<file path="src/rtl/uart_pkg.sv">
// Shared UART definitions: FSM states, frame-format encodings and the latched frame configuration.
package uart_pkg;

  localparam int unsigned BITCNT_W = 3;

  typedef enum logic [2:0] {
    ST_IDLE   = 3'd0,
    ST_START  = 3'd1,
    ST_DATA   = 3'd2,
    ST_PARITY = 3'd3,
    ST_STOP   = 3'd4
  } uart_state_e;

  typedef enum logic [1:0] {
    BITS_5 = 2'b00,
    BITS_6 = 2'b01,
    BITS_7 = 2'b10,
    BITS_8 = 2'b11
  } uart_bits_e;

  typedef enum logic [1:0] {
    PAR_NONE  = 2'b00,
    PAR_EVEN  = 2'b01,
    PAR_ODD   = 2'b10,
    PAR_NONE2 = 2'b11
  } uart_parity_e;

  typedef struct packed {
    logic [BITCNT_W-1:0] last_bit;
    logic                par_en;
    logic                par_odd;
    logic                stop2;
  } uart_frame_cfg_t;

  // Raw register fields -> per-frame configuration; last_bit is N-1 with N = 5 + cfg_bits.
  function automatic uart_frame_cfg_t decode_cfg(input logic [1:0] bits,
                                                 input logic [1:0] parity,
                                                 input logic       stop2);
    uart_frame_cfg_t c;
    c.last_bit = BITCNT_W'(3'd4 + {1'b0, bits});
    c.par_en   = (parity == 2'(PAR_EVEN)) || (parity == 2'(PAR_ODD));
    c.par_odd  = (parity == 2'(PAR_ODD));
    c.stop2    = stop2;
    return c;
  endfunction

endpackage

</file>
<file path="src/rtl/uart_tx_cfg_if.sv">
// Request handshake between the TX FIFO / host side and the UART serializer.
interface uart_tx_cfg_if #(
  parameter int unsigned DATA_W = 8
);
  logic              tx_valid;
  logic [DATA_W-1:0] tx_data;
  logic              tx_ready;

  modport master (output tx_valid, output tx_data, input  tx_ready);
  modport slave  (input  tx_valid, input  tx_data, output tx_ready);
endinterface

</file>
<file path="src/rtl/uart_bit_timer.sv">
// Baud bit timer: down-counter loaded on frame start, ticks on the last clock of each bit and reloads.
module uart_bit_timer #(
  parameter int unsigned DIV_W = 16
) (
  input  logic             clk,
  input  logic             RST,
  input  logic             i_load,
  input  logic             i_run,
  input  logic [DIV_W-1:0] i_div,
  output logic             o_bit_end_c
);

  logic [DIV_W-1:0] r_div;
  logic [DIV_W-1:0] r_cnt;

  always_ff @(posedge clk or negedge RST) begin
    if (!RST) begin
      r_div <= '0;
      r_cnt <= '0;
    end else if (i_load) begin
      r_div <= i_div;
      r_cnt <= i_div;
    end else if (i_run) begin
      r_cnt <= (r_cnt == '0) ? r_div : r_cnt - DIV_W'(1);
    end
  end

  assign o_bit_end_c = (r_cnt == '0);

endmodule

</file>
<file path="src/rtl/uart_tx_cfg.sv">
// Configurable UART transmitter: programmable baud divider, 5-8 data bits, optional parity, 1/2 stop bits.
module uart_tx_cfg
  import uart_pkg::*;
#(
  parameter int unsigned DATA_W = 8,
  parameter int unsigned DIV_W  = 16
) (
  input  logic             clk,
  input  logic             RST,
  uart_tx_cfg_if.slave     s_tx,
  input  logic [DIV_W-1:0] i_baud_div,
  input  logic [1:0]       i_cfg_bits,
  input  logic [1:0]       i_cfg_parity,
  input  logic             i_cfg_stop2,
  output logic             o_tx_out,
  output logic             o_busy,
  output logic             o_irq_done
);

  uart_state_e         r_state, w_state_nxt;
  logic [DATA_W-1:0]   r_shift, w_shift_nxt;
  logic [BITCNT_W-1:0] r_bit_cnt, w_bit_cnt_nxt;
  logic                r_par, w_par_nxt;
  uart_frame_cfg_t     r_cfg, w_cfg_nxt;
  logic                r_stop_cnt, w_stop_cnt_nxt;
  logic                r_tx_out, w_tx_out_nxt;
  logic                r_busy, w_busy_nxt;
  logic                r_irq_done, w_irq_nxt;
  logic                r_ready, w_ready_nxt;
  logic                w_accept;
  logic                w_run;
  logic                w_tick;
  logic                w_bit_end;

  assign w_accept  = s_tx.tx_valid && r_ready;
  assign w_run     = (r_state != ST_IDLE);
  assign w_bit_end = w_run && w_tick;

  uart_bit_timer #(.DIV_W(DIV_W)) u_bit_timer (
    .clk         (clk),
    .RST         (RST),
    .i_load      (w_accept),
    .i_run       (w_run),
    .i_div       (i_baud_div),
    .o_bit_end_c (w_tick)
  );

  always_ff @(posedge clk or negedge RST) begin
    if (!RST) begin
      r_state    <= ST_IDLE;
      r_shift    <= '0;
      r_bit_cnt  <= '0;
      r_par      <= 1'b0;
      r_cfg      <= '0;
      r_stop_cnt <= 1'b0;
      r_tx_out   <= 1'b1;
      r_busy     <= 1'b0;
      r_irq_done <= 1'b0;
      r_ready    <= 1'b0;
    end else begin
      r_state    <= w_state_nxt;
      r_shift    <= w_shift_nxt;
      r_bit_cnt  <= w_bit_cnt_nxt;
      r_par      <= w_par_nxt;
      r_cfg      <= w_cfg_nxt;
      r_stop_cnt <= w_stop_cnt_nxt;
      r_tx_out   <= w_tx_out_nxt;
      r_busy     <= w_busy_nxt;
      r_irq_done <= w_irq_nxt;
      r_ready    <= w_ready_nxt;
    end
  end

  // Next-state logic; pin outputs are derived from the next state so they leave the flops glitch-free.
  always_comb begin
    w_state_nxt    = r_state;
    w_shift_nxt    = r_shift;
    w_bit_cnt_nxt  = r_bit_cnt;
    w_par_nxt      = r_par;
    w_cfg_nxt      = r_cfg;
    w_stop_cnt_nxt = r_stop_cnt;
    w_irq_nxt      = 1'b0;
    w_tx_out_nxt   = 1'b1;

    case (r_state)
      ST_IDLE: begin
        if (w_accept) begin
          w_state_nxt    = ST_START;
          w_shift_nxt    = DATA_W'(s_tx.tx_data);
          w_bit_cnt_nxt  = '0;
          w_par_nxt      = 1'b0;
          w_cfg_nxt      = decode_cfg(i_cfg_bits, i_cfg_parity, i_cfg_stop2);
          w_stop_cnt_nxt = 1'b0;
        end
      end
      ST_START: begin
        if (w_bit_end) w_state_nxt = ST_DATA;
      end
      ST_DATA: begin
        if (w_bit_end) begin
          w_par_nxt   = r_par ^ r_shift[0];
          w_shift_nxt = r_shift >> 1;
          if (r_bit_cnt == r_cfg.last_bit) begin
            w_state_nxt = r_cfg.par_en ? ST_PARITY : ST_STOP;
          end else begin
            w_bit_cnt_nxt = r_bit_cnt + BITCNT_W'(1);
          end
        end
      end
      ST_PARITY: begin
        if (w_bit_end) w_state_nxt = ST_STOP;
      end
      ST_STOP: begin
        if (w_bit_end) begin
          if (r_cfg.stop2 && !r_stop_cnt) begin
            w_stop_cnt_nxt = 1'b1;
          end else begin
            w_stop_cnt_nxt = 1'b0;
            w_state_nxt    = ST_IDLE;
            w_irq_nxt      = 1'b1;
          end
        end
      end
      default: w_state_nxt = ST_IDLE;
    endcase

    case (w_state_nxt)
      ST_START:  w_tx_out_nxt = 1'b0;
      ST_DATA:   w_tx_out_nxt = w_shift_nxt[0];
      ST_PARITY: w_tx_out_nxt = w_par_nxt ^ r_cfg.par_odd;
      default:   w_tx_out_nxt = 1'b1;
    endcase

    w_busy_nxt  = (w_state_nxt != ST_IDLE);
    w_ready_nxt = (w_state_nxt == ST_IDLE);
  end

  assign s_tx.tx_ready = r_ready;
  assign o_tx_out      = r_tx_out;
  assign o_busy        = r_busy;
  assign o_irq_done    = r_irq_done;

endmodule

</file>
<file path="src/flat_wrapper.sv">
// flat-port wrapper written by rule: the top's interface ports become plain ports
module uart_tx_cfg_flat import uart_pkg::*;
#(
  parameter int unsigned DATA_W = 8,
  parameter int unsigned DIV_W  = 16
)
  (clk, RST, i_baud_div, i_cfg_bits, i_cfg_parity, i_cfg_stop2, o_tx_out, o_busy, o_irq_done, s_tx_tx_valid, s_tx_tx_data, s_tx_tx_ready);
  uart_tx_cfg_if #(.DATA_W(DATA_W)) s_tx_i ();
  input  logic clk;
  input  logic RST;
  input  logic [DIV_W-1:0] i_baud_div;
  input  logic [1:0] i_cfg_bits;
  input  logic [1:0] i_cfg_parity;
  input  logic i_cfg_stop2;
  output logic o_tx_out;
  output logic o_busy;
  output logic o_irq_done;
  input wire logic [$bits(s_tx_i.tx_valid)-1:0] s_tx_tx_valid;
  input wire logic [$bits(s_tx_i.tx_data)-1:0] s_tx_tx_data;
  output wire logic [$bits(s_tx_i.tx_ready)-1:0] s_tx_tx_ready;
  assign s_tx_i.tx_valid = s_tx_tx_valid;
  assign s_tx_i.tx_data = s_tx_tx_data;
  assign s_tx_tx_ready = s_tx_i.tx_ready;
  uart_tx_cfg #(.DATA_W(DATA_W), .DIV_W(DIV_W)) u_core (.clk(clk), .RST(RST), .s_tx(s_tx_i), .i_baud_div(i_baud_div), .i_cfg_bits(i_cfg_bits), .i_cfg_parity(i_cfg_parity), .i_cfg_stop2(i_cfg_stop2), .o_tx_out(o_tx_out), .o_busy(o_busy), .o_irq_done(o_irq_done));
endmodule
</file>
<file path="config.mk">
export PLATFORM = asap7
export DESIGN_NAME = uart_tx_cfg_flat
export DESIGN_NICKNAME = d
export VERILOG_FILES = /design/src/rtl/uart_pkg.sv /design/src/rtl/uart_tx_cfg_if.sv /design/src/rtl/uart_bit_timer.sv /design/src/rtl/uart_tx_cfg.sv /design/src/flat_wrapper.sv
export SDC_FILE = /design/constraint.sdc
export NUM_CORES = 1
export LEC_CHECK = 0
export ABC_CLOCK_PERIOD_IN_PS = 840
export BUFFER_PORTS_ARGS = -buffer_cell BUFx3_ASAP7_75t_R
export CAP_MARGIN = 20
export CORE_ASPECT_RATIO = 1.25
export CORE_MARGIN = 1
export CORE_UTILIZATION = 30
export CORNER = TC
export CTS_CLUSTER_DIAMETER = 20
export DETAILED_ROUTE_END_ITERATION = 16
export GPL_TIMING_DRIVEN = 0
export HOLD_SLACK_MARGIN = 15.0
export PLACE_DENSITY = 0.57
export SYNTH_ARGS = -nofsm -noshare
export SYNTH_HDL_FRONTEND = slang
export SYNTH_HIERARCHICAL = 1
export SYNTH_MINIMUM_KEEP_SIZE = 0
export SYNTH_SLANG_ARGS = --single-unit
</file>
<file path="constraint.sdc">
# times in ps, capacitances in fF
create_clock -name clk -period 840 [get_ports clk]
set_clock_uncertainty 5 [all_clocks]
set_input_delay 42 -clock clk [delete_from_list [all_inputs] [get_ports clk]]
set_output_delay 42 -clock clk [all_outputs]
set_load 0.5 [all_outputs]
</file>
==> results of run 1 <==
[report_power, final]
| part | internal, mW | switching, mW |
|---|---|---|
| combinational | 0.0969 | 0.0791 |
| clock | 0.0375 | 0.0322 |
| sequential | 0.130 | 0.0363 |
| total | 0.264 | 0.148 |
[state kept, by name, summed over array words and instances, names as in the netlist, 3 cells and up]
name / cells
u_core/r_bit_cnt: 3
u_core/r_cfg: 6
u_core/r_shift: 8
u_core/r_state: 3
u_core/u_bit_timer/r_cnt: 16
u_core/u_bit_timer/r_div: 16
[synthesized netlist by cell type, drive strengths merged, types with 5 or more instances]
library cell / number / area share, %
OAI21: 5 / 1.2
AND3: 18 / 3.5
AO221: 12 / 3.6
AND2: 13 / 2.3
NAND2: 17 / 3.0
AND5: 7 / 2.0
OA21: 10 / 2.1
INV: 39 / 3.5
AOI21: 8 / 1.9
NOR2: 32 / 5.7
AND4: 13 / 2.8
BUF: 20 / 4.4
OR2: 6 / 1.1
AO21: 28 / 5.0
XNOR2: 6 / 2.0
DFFASRHQN: 58 / 45
OR3: 5 / 0.92
[cell families (layout without fill, tap and decap cells)]
group / Yosys count / in the layout / synth area share (%)
compound gates: 85 / 85 / 20.74
xor+xnor: 10 / 10 / 3.293
buf+inv: 59 / 170 / 7.832
flops: 58 / 58 / 44.73
other cells: 2 / 58 / 0.1780
simple gates: 117 / 117 / 23.23
[critical path: cells and delay by family, from the launching register on]
family / cells / cell delay [ps]
xor gates and xnor gates: 1 / 30
DFF: 1 / 82
buffers and inverters: 3 / 74
and+or+nand+nor: 3 / 161
AOI/OAI and AO/OA: 2 / 26
[worst paths after layout]
kind / to / startpoint / slack (ps) / cells after the start
min: u_core/u_bit_timer/r_div[2] / RST / 18 / 3
min reg2reg: u_core/u_bit_timer/r_div[11] / u_core/u_bit_timer/r_div[11] / 52 / 1
min in group clk: u_core/u_bit_timer/r_cnt[3] / i_baud_div[3] / 20 / 3
max: u_core/o_tx_out / u_core/u_bit_timer/r_cnt[1] / 438 / 9
max in group asynchronous: u_core/o_tx_out / RST / 692 / 3
max reg2reg: u_core/o_tx_out / u_core/u_bit_timer/r_cnt[1] / 438 / 9
[layer usage]
layer / share of wire [%] / wire length, um / up-vias / GRT usage, %
M6: 0 / 0 / 0 / 0
M1: - / - / 1420 / -
M3: 53 / 556 / 118 / 13.14
M4: 5.8 / 60 / 28 / 2.027
M5: 2.6 / 27 / 0 / 1.892
M2: 38 / 397 / 2101 / 12.46
M7: 0 / 0 / - / 0
[per-stage QoR]
stage	power, mW	hold WS [ps]	utilization (%)
2_1_floorplan	0.3130	10.33	-
3_3_place_gp	0.3366	51.15	36.06
3_5_place_dp	0.3394	52.13	36.06
4_1_cts	0.4134	15.70	39.88
5_1_grt	0.4279	15.85	39.97
6_report	0.4121	17.70	39.97
[area by class of cell]
class | count | area, um2
fillers | 806 | 96.02
multi-input cells | 212 | 23.23
flip-flops and latches | 58 | 21.99
repair buffers | 95 | 7.436
well taps | 104 | 3.033
tie cells | 58 | 2.537
plain buffers | 20 | 2.143
inverters | 39 | 1.706
clock buffers | 13 | 1.648
clock inverters | 3 | 0.2333
[timing repair]
action / CTS / global route
hold endpoints to repair: 99 / 13
endpoints found under the setup margin: 0 / 0
hold buffers: 58 / 2
==> reports/metrics.yaml, run 1 <==
ys.flop_type: "DFFASRHQNx1"
finalNetCount: 525
firstDrtPassIters: 4
post-place-ws_ps: 439.1
area_growth_syn_to_layout_pct: 30.11
drt_iter0_drc: 84
dieWidth_um: 13.45
drv_cap: 0
clock-sinks: 58
numPortBuffers: 35
max_stage_delay_ps: 82
dpl.cell_count: 526
drive_above_1_share_pct: 38.35
synth_area_um2: 49.15
dp_hpwl_um: 740
cts_setup_buffers: 0
synthArstFlopShare_pct: 100.0
num_rows: 52
core-area_um2: 160.0
cts_buffers: 9
grt_max_degree: 59
vias: 3667
cts_tree: "built"
rsz0062_at_grt: "false"
total_leakage_power_nw: 45.79
worstSetupPathType: "reg2reg"
seq_area_frac_synth_pct: 44.73
ios: 36
clk_pin_slew_ps: 20
maxSlewHeadroom_pct: 29.44
root_buffer: "BUFx4"
wl_per_cell_um: 1.731
cp_cell_sequence: "AND5x2 -> AND4x2 -> BUFx12f -> BUFx3 -> INVx1 -> OR5x1 -> OAI21x1 -> XOR2x2 -> OAI22x1"
grt_pass1_wl_mm: 1.683
finalHoldViolations: 0
hp-class: "in2async"
arrival_ps: 441
avgSynthCellArea_um2: 0.1485
synth_cell_type_count: 45
end_kind: "register"
period_minus_slack_ps: 401.8
ctsHtreeMaxLevel: 3
dieArea_um2: 219.3
die_y_um: 16.31
antennaDiodeCount: 0
grt_use_total_pct: 6.086
max-vdd-ir-drop_uv: 1075
start_kind: "register"
drt-total-wl_mm: 1.042
start_util_pct: 30.72
setup_viol: 0
worst_slew_pin_slew_ps: 225.8
crit_required_ps: 879
crit_slowest_cell: "DFFASRHQNx1"
insertion_delay_ps: 63
route.detailed.drc: 0
ys_seq_elements: 58
cts_buffer_depth: 2
drtAntennaViolNets: 0
power_density_mw_per_mm2: 6445
postLayoutSetupSlackWorst_ps: 438.2
first_global_vias: 3532
yosys_warnings: 34
placed_area_um2: 57.69
cts_resized: 0
grt_overflow: 0
place_congestion: 0.5001
tns_ps: 0
final_common_cell: "BUFx2"
min_period_over_period_pct: 47.83
instances_no_fill: 602
layout_common_cells: "BUFx2 (69), DFFASRHQNx1 (58), TIEHIx1 (58)"
crit_fanout: 10
fmax_mhz: 2489
maxSlewViolCount: 0
postLayoutCellArea_um2: 63.95
status: "completed"
routed_via_density: 6.091
syn-instance-count: 331
(Power assumes the default switching activity.)
==> inputs of run 2 (changes only) <==
- ABC_AREA: unset -> 1
- ABC_CLOCK_PERIOD_IN_PS: 840 -> 350
- PLACE_DENSITY: 0.57 -> 0.58
- clock period: 840 -> 350 ps (I/O delays scaled with it)
==> run 2 against run 1 <==
Against the previous run: via count is 11% higher; sequential cell count stayed put; core utilization grew 1.5 points; worst setup slack worse by 430 ps; global-route usage increased by 0.092 points; critical path depth is 6 higher; die area increased by 9.7%; clock power grew to 2.5 times the previous value; hold slack improved by 0.40 ps; final cell count increased by 20%; sequential share of layout area shrank 4.7 points; fmax is 18% higher.
==> reports/metrics.yaml, run 2 <==
max-vdd-ir-drop_uv: 1714  # +59%
antennaDiodeCount: 0  # unchanged
total_leakage_power_nw: 70.36  # +54%
p_seq_share_pct: 39.2  # -1.2 points
crit_fanout: 4  # -6
fmax_mhz: 2947  # +18%
start_kind: "register"
die_y_um: 17.10  # +4.8%
postLayoutSetupSlackWorst_ps: 10.66  # -427.5 ps
first_global_vias: 4102  # +16%
avgSynthCellArea_um2: 0.1368  # -7.9%
grt_max_degree: 58  # -1.7%
synth_top_area_share_pct: 40.19  # -4.5 points
worst_slew_pin_slew_ps: 99.61  # -126.2 ps
holdWs_ps: 18.10  # +0.3989 ps
setup_viol: 0  # unchanged
synth_top_area_cell: "DFFASRHQNx1"
vias: 4064  # +11%
grt_pass1_wl_mm: 1.866  # +11%
intPower_uw: 253.8  # -4.0%
crit_required_ps: 390  # -489 ps
cts_tree: "built"
rsz0062_at_grt: "true"
power_density_mw_per_mm2: 4576  # -29%
fillers: 911  # +13%
switching_share_pct: 25.19  # -11 points
yosys-top-cells-count: "INVx1 (60), DFFASRHQNx1 (58), NOR2x1 (43), AO21x1 (39), NAND2x1 (34)"
wl_per_cell_um: 1.571  # -9.2%
ys_seq_elements: 58  # unchanged
hp-class: "in2async"
grt_overflow: 0  # unchanged
ys.flop_type: "DFFASRHQNx1"
finalNetCount: 642  # +22%
worstSetupPathType: "reg2reg"
finalHoldViolations: 0  # unchanged
final_core_util_pct: 41.46  # +1.5 points
seq_area_frac_synth_pct: 40.19  # -4.5 points
drtAntennaViolNets: 0  # unchanged
cts_buffer_depth: 2  # unchanged
pwr-share-clk_pct: 51.7  # +35 points
min_period_over_period_pct: 96.95  # +49 points
post-place-ws_ps: -70.29  # -509.4 ps
yosys-top-cells-area: "DFFASRHQNx1 (40%), NOR2x1 (6.9%), AO21x1 (6.2%)"
status: "completed"
ios: 36  # unchanged
synthArstFlopShare_pct: 100.0  # unchanged
drive_above_1_share_pct: 40.33  # +2.0 points
regArea_um2: 21.99  # unchanged
dp_hpwl_um: 785.6  # +6.2%
clock-sinks: 58  # unchanged
synth_cell_type_count: 36  # -20%
num_rows: 55  # +5.8%
layout_common_cells: "BUFx2 (94), DFFASRHQNx1 (58), TIEHIx1 (58)"
synth_area_um2: 54.70  # +11%
grt_use_total_pct: 6.178  # +0.092 points
syn-instance-count: 400  # +21%
maxSlewViolCount: 0  # unchanged
multi_input_area_um2: 28.08  # +21%
dieArea_um2: 240.7  # +9.7%
clk_pin_slew_ps: 20  # about the same
arrival_ps: 379  # -62 ps
period_minus_slack_ps: 339.3  # -62.45 ps
top_regs: "u_core/u_bit_timer/r_cnt: 16 flops, u_core/u_bit_timer/r_div: 16 flops, u_core/r_shift: 8 flops"
core-area_um2: 178.8  # +12%
p_comb_share_pct: 9.1  # -34 points
route.detailed.drc: 0  # unchanged
firstDrtPassIters: 4  # unchanged
routed_via_density: 5.606  # -8.0%
ctsHtreeMaxLevel: 3  # unchanged
numPortBuffers: 35  # unchanged
cts_buffers: 9  # unchanged
drv_cap: 0  # unchanged
drt_iter0_drc: 78  # -7.1%
maxSlewHeadroom_pct: 68.87  # +39 points
switching_power_uw: 85.45  # -42%
yosys_warnings: 34  # unchanged
start_util_pct: 30.59  # -0.13 points
synth.most_common_cell: "INVx1"
final_common_cell: "BUFx2"
end_kind: "register"
area_growth_syn_to_layout_pct: 35.53
place_congestion: 0.5144  # +2.9%
root_buffer: "BUFx4"
insertion_delay_ps: 62  # about the same
dieWidth_um: 14.08  # +4.7%
drt-total-wl_mm: 1.139  # +9.3%
## run 2: cell types whose count changed after synthesis, sizes merged, moves of 12 or more
cell / previous run / this run
OAI21: 5 / 24
AO21: 28 / 40
NAND2: 17 / 44
AND4: 13 / 0
AND2: 13 / 27
AOI21: 8 / 22
NOR2: 32 / 49
INV: 39 / 68
AND3: 18 / 6
## run 2: layer usage
| metal | track usage, % | up-vias | wire length, um |
|---|---|---|---|
| M1 | - | 1627 | - |
| M2 | 12.34 | 2300 | 432 |
| M3 | 13.94 | 103 | 626 |
| M4 | 1.600 | 34 | 47 |
| M5 | 1.979 | 0 | 33 |
| M6 | 0 | 0 | 0 |
| M7 | 0 | - | 0 |
## run 2: cell type report
type                            count  share of cell area [%]
Multi-Input combinational cell    259                   37.88
Tie cell                           58                   3.422
Timing Repair Buffer              144                   15.50
Buffer                             12                   2.006
Sequential cell                    58                   29.66
Clock buffer                       16                   2.694
Inverter                           68                   4.523
Tap cell                          110                   4.326
## run 2: stage by stage
stage / std cells / area [um2] / setup TNS [ps] / power [mW]
after floorplan: 456 / 57.30 / -199.7 / 0.1418
after global placement: 601 / 63.57 / -684.0 / 0.1542
after detailed placement: 601 / 63.57 / -704.9 / 0.1542
after CTS: 717 / 73.32 / -2.130 / 0.3412
after global routing: 725 / 74.14 / -1.986 / 0.3491
final: 725 / 74.14 / 0 / 0.3393
## run 2: cell families (layout without fill, tap and decap cells)
group | Yosys count | in the layout | share of synthesized area, %
simple gates | 144 | 144 | 27.37
compound gates | 107 | 107 | 21.14
buf+inv | 81 | 240 | 8.742
flops | 58 | 58 | 40.19
xor+xnor | 8 | 8 | 2.399
other cells | 2 | 58 | 0.1599
## run 2: path summary, 6_finish.rpt
kind                       slack, ps  cells past startpoint                           end                         from
min reg2reg                       51                      1   u_core/u_bit_timer/r_div[5]  u_core/u_bit_timer/r_div[5]
min in group clk                  19                      5  u_core/u_bit_timer/r_div[11]               i_baud_div[11]
min                               18                      6               u_core/o_tx_out                          RST
max                               11                     15               u_core/o_tx_out  u_core/u_bit_timer/r_cnt[0]
max in group asynchronous        269                      6               u_core/r_cfg[4]                          RST
max reg2reg                       11                     15               u_core/o_tx_out  u_core/u_bit_timer/r_cnt[0]
## run 2: power groups by stage
stage / clock, mW / sequential (mW) / combinational, mW
3_3_place_gp: 0 / 0.137 / 0.0171
6_report: 0.175 / 0.133 / 0.0309
3_5_place_dp: 0 / 0.137 / 0.0171
5_1_grt: 0.183 / 0.133 / 0.0328
2_1_floorplan: 0 / 0.137 / 0.00469
4_1_cts: 0.177 / 0.133 / 0.0308
## run 2: repair_timing
action	CTS	global route
hold buffers	86	1
endpoints found under the hold margin	105	1
setup endpoints to repair	17	11
pin swaps	7	7
setup buffers	15	7
## run 2: critical path, cell delays in order (launching register included)
cell         delay, ps
DFFASRHQNx1         79
NAND2x2             25
NOR2x2              17
NAND2x2             15
NOR2x1              14
AND3x1              20
BUFx6f              22
INVx4                9
NOR2x1               8
INVx1               12
OAI21x1             14
INVx1               14
AOI21x1             17
OAI21x1             18
NAND2x1             16
NAND2x2             12
==> inputs of run 3 (changes only) <==
- CORE_UTILIZATION: 30 -> 44
- CTS_CLUSTER_DIAMETER: 20 -> 8
- PLACE_DENSITY: 0.58 -> 0.75
==> run 3 against run 2 <==
Against the previous run: non-clock buffer count down 3; fmax down 0.54%; hold slack worse by 1.7 ps; total power decreased by 8.3%; final cell count down 3.2%; sequential power hardly changed; register-to-register slack worse by 2 ps; sequential share of layout area up 0.57 points; final area decreased by 1.9%; highest routed layer unchanged.
==> reports/metrics.yaml, run 3 (synthesized netlist as in run 2, its figures left out) <==
firstDrtPassIters: 4  # unchanged
vias: 4081  # +0.42%
cts_buffer_depth: 2  # unchanged
cts_buffers: 9  # unchanged
instances_no_fill: 702  # -3.2%
max_stage_delay_ps: 78  # about the same
routed_via_density: 5.813  # +3.7%
final_core_util_pct: 60.25  # +19 points
max-vdd-ir-drop_uv: 1527  # -11%
area_growth_syn_to_layout_pct: 32.97
pwr-share-clk_pct: 47.7  # -4.0 points
busiest_layer: "M3"
maxSlewViolCount: 0  # unchanged
antennaDiodeCount: 0  # unchanged
grt_max_degree: 58  # unchanged
timing.critical_path.buf_inv: 2  # -2
crit_required_ps: 389  # about the same
hp-class: "in2async"
switching_share_pct: 28.72  # +3.5 points
finalNetCount: 639  # -0.47%
drive_above_1_share_pct: 39.71  # -0.62 points
intPower_uw: 221.7  # -13%
end_kind: "register"
ctsHtreeMaxLevel: 3  # unchanged
finalHoldViolations: 0  # unchanged
cp_cell_sequence: "NAND2x2 -> NOR2x1 -> NAND2x2 -> NOR2x1 -> AND3x1 -> BUFx6f -> BUFx3 -> NAND2x1 -> NOR2x1 -> NAND3x1 -> AOI21x1 -> NOR2x1 -> NAND2x1 -> NAND2x2"
worst_slew_pin_slew_ps: 260.6  # +161.0 ps
dpl.cell_count: 581  # -3.3%
top_regs: "u_core/u_bit_timer/r_cnt: 16 flops, u_core/u_bit_timer/r_div: 16 flops, u_core/r_shift: 8 flops"
min_period_over_period_pct: 97.48  # +0.53 points
drt-total-wl_mm: 1.086  # -4.7%
core-area_um2: 120.7  # -32%
wl_per_cell_um: 1.547  # -1.5%
first_global_vias: 4079  # -0.56%
crit_top_cell: "NOR2x1"
root_buffer: "BUFx4"
total_leakage_power_nw: 69.34  # -1.4%
start_kind: "register"
final_common_cell: "BUFx2"
setup_viol: 0  # unchanged
layout_common_cells: "BUFx2 (89), BUFx3 (60), DFFASRHQNx1 (58), TIEHIx1 (58), INVx1 (57)"
critPathTopFamily: "simple AND/OR/NAND/NOR gates"
start_util_pct: 45.31  # +15 points
num_rows: 45  # -18%
period_minus_slack_ps: 341.2  # +1.859 ps
dieArea_um2: 173.2  # -28%
use_m3_pct: 18.32  # +4.4 points
postLayoutCellArea_um2: 72.74  # -1.9%
grt_use_m4_pct: 1.558  # -0.042 points
fmax_mhz: 2931  # -0.54%
tns_ps: 0  # unchanged
maxSlewHeadroom_pct: 18.55  # -50 points
postLayoutSetupSlackWorst_ps: 8.804  # -1.859 ps
post-place-ws_ps: -64.93  # +5.363 ps
placed_area_um2: 62.99  # -0.92%
gr-usage-m2_pct: 16.08  # +3.7 points
crit_slowest_cell: "DFFASRHQNx1"
drt_iter0_drc: 64  # -18%
r2r-start: "u_core/u_bit_timer/r_cnt[4]"
clock-sinks: 58  # unchanged
worstSetupPathType: "reg2reg"
drv_cap: 0  # unchanged
clk_pin_slew_ps: 20  # about the same
route.detailed.drc: 0  # unchanged
grt_use_total_pct: 8.085  # +1.9 points
crit_fanout: 5  # +1
grt_pass1_wl_mm: 1.829  # -2.0%
switching_power_uw: 89.34  # +4.6%
cts_tree: "built"
p_seq_share_pct: 42.8  # +3.6 points
ios: 36  # unchanged
status: "completed"
insertion_delay_ps: 62  # about the same
numPortBuffers: 35  # unchanged
dp_hpwl_um: 754.5  # -4.0%
reg2reg_depth: 14  # -1
die_y_um: 14.47  # -15%
holdWs_ps: 16.44  # -1.667 ps
rsz0062_at_grt: "true"
finalPower_uw: 311.1  # -8.3%
p_comb_share_pct: 9.5  # +0.4 points
arrival_ps: 381  # about the same
power_density_mw_per_mm2: 4276  # -6.6%
r2r_slack_ps: 9  # -2 ps
grt_overflow: 0  # unchanged
place_congestion: 0.5352  # +4.0%
drtAntennaViolNets: 0  # unchanged
r2r_end: "u_core/o_tx_out"
dieWidth_um: 11.97  # -15%
[run 3: worst min-delay path, stage by stage]
cell and delay, ps:
BUFx2 13, BUFx2 16, BUFx2 15, BUFx2 16, BUFx3 15, BUFx2 19
[run 3: metal layers]
metal	up-vias	wire length (um)	part of all wire (%)
M4	36	57	5.2
M1	1621	-	-
M3	180	613	56
M2	2244	378	35
M5	0	37	3.4
M7	-	0	0
M6	0	0	0
[run 3: repair_timing]
action	CTS	global route
setup endpoints to repair	17	4
pin swaps	9	4
gates resized for setup	6	2
hold endpoints to repair	105	0
hold buffers	82	0
setup buffers	19	5
[run 3: how the worst max path moves through the flow]
stage | start | endpoint | slack [ps] | cells past startpoint
floorplan | u_core/u_bit_timer/r_cnt[0] | u_core/s_tx.tx_ready | -34 | 12
global placement | u_core/u_bit_timer/r_cnt[0] | u_core/o_tx_out | -62 | 13
detailed placement | u_core/u_bit_timer/r_cnt[0] | u_core/o_tx_out | -65 | 13
CTS | u_core/u_bit_timer/r_cnt[4] | u_core/o_tx_out | 6 | 15
global route | u_core/u_bit_timer/r_cnt[4] | u_core/o_tx_out | -7 | 14
finish | u_core/u_bit_timer/r_cnt[4] | u_core/o_tx_out | 9 | 14
[run 3: area by class of cell]
cell class                 count  area (um2)
buffer                        12       1.487
clock buffer                  12       1.341
clock inverter                 4      0.3062
fill                         648       47.98
inverter                      68       3.353
multi-input combinational    259       27.96
sequential                    58       21.99
tap                           90       2.624
tie                           58       2.537
timing repair buffer         141       11.14
[run 3: power groups by stage]
stage          clock network [mW]  logic, mW  registers, mW
2_1_floorplan                   0    0.00469          0.137
3_3_place_gp                    0     0.0168          0.137
3_5_place_dp                    0     0.0169          0.137
4_1_cts                     0.149     0.0295          0.133
5_1_grt                     0.157     0.0313          0.133
6_report                    0.148     0.0296          0.133
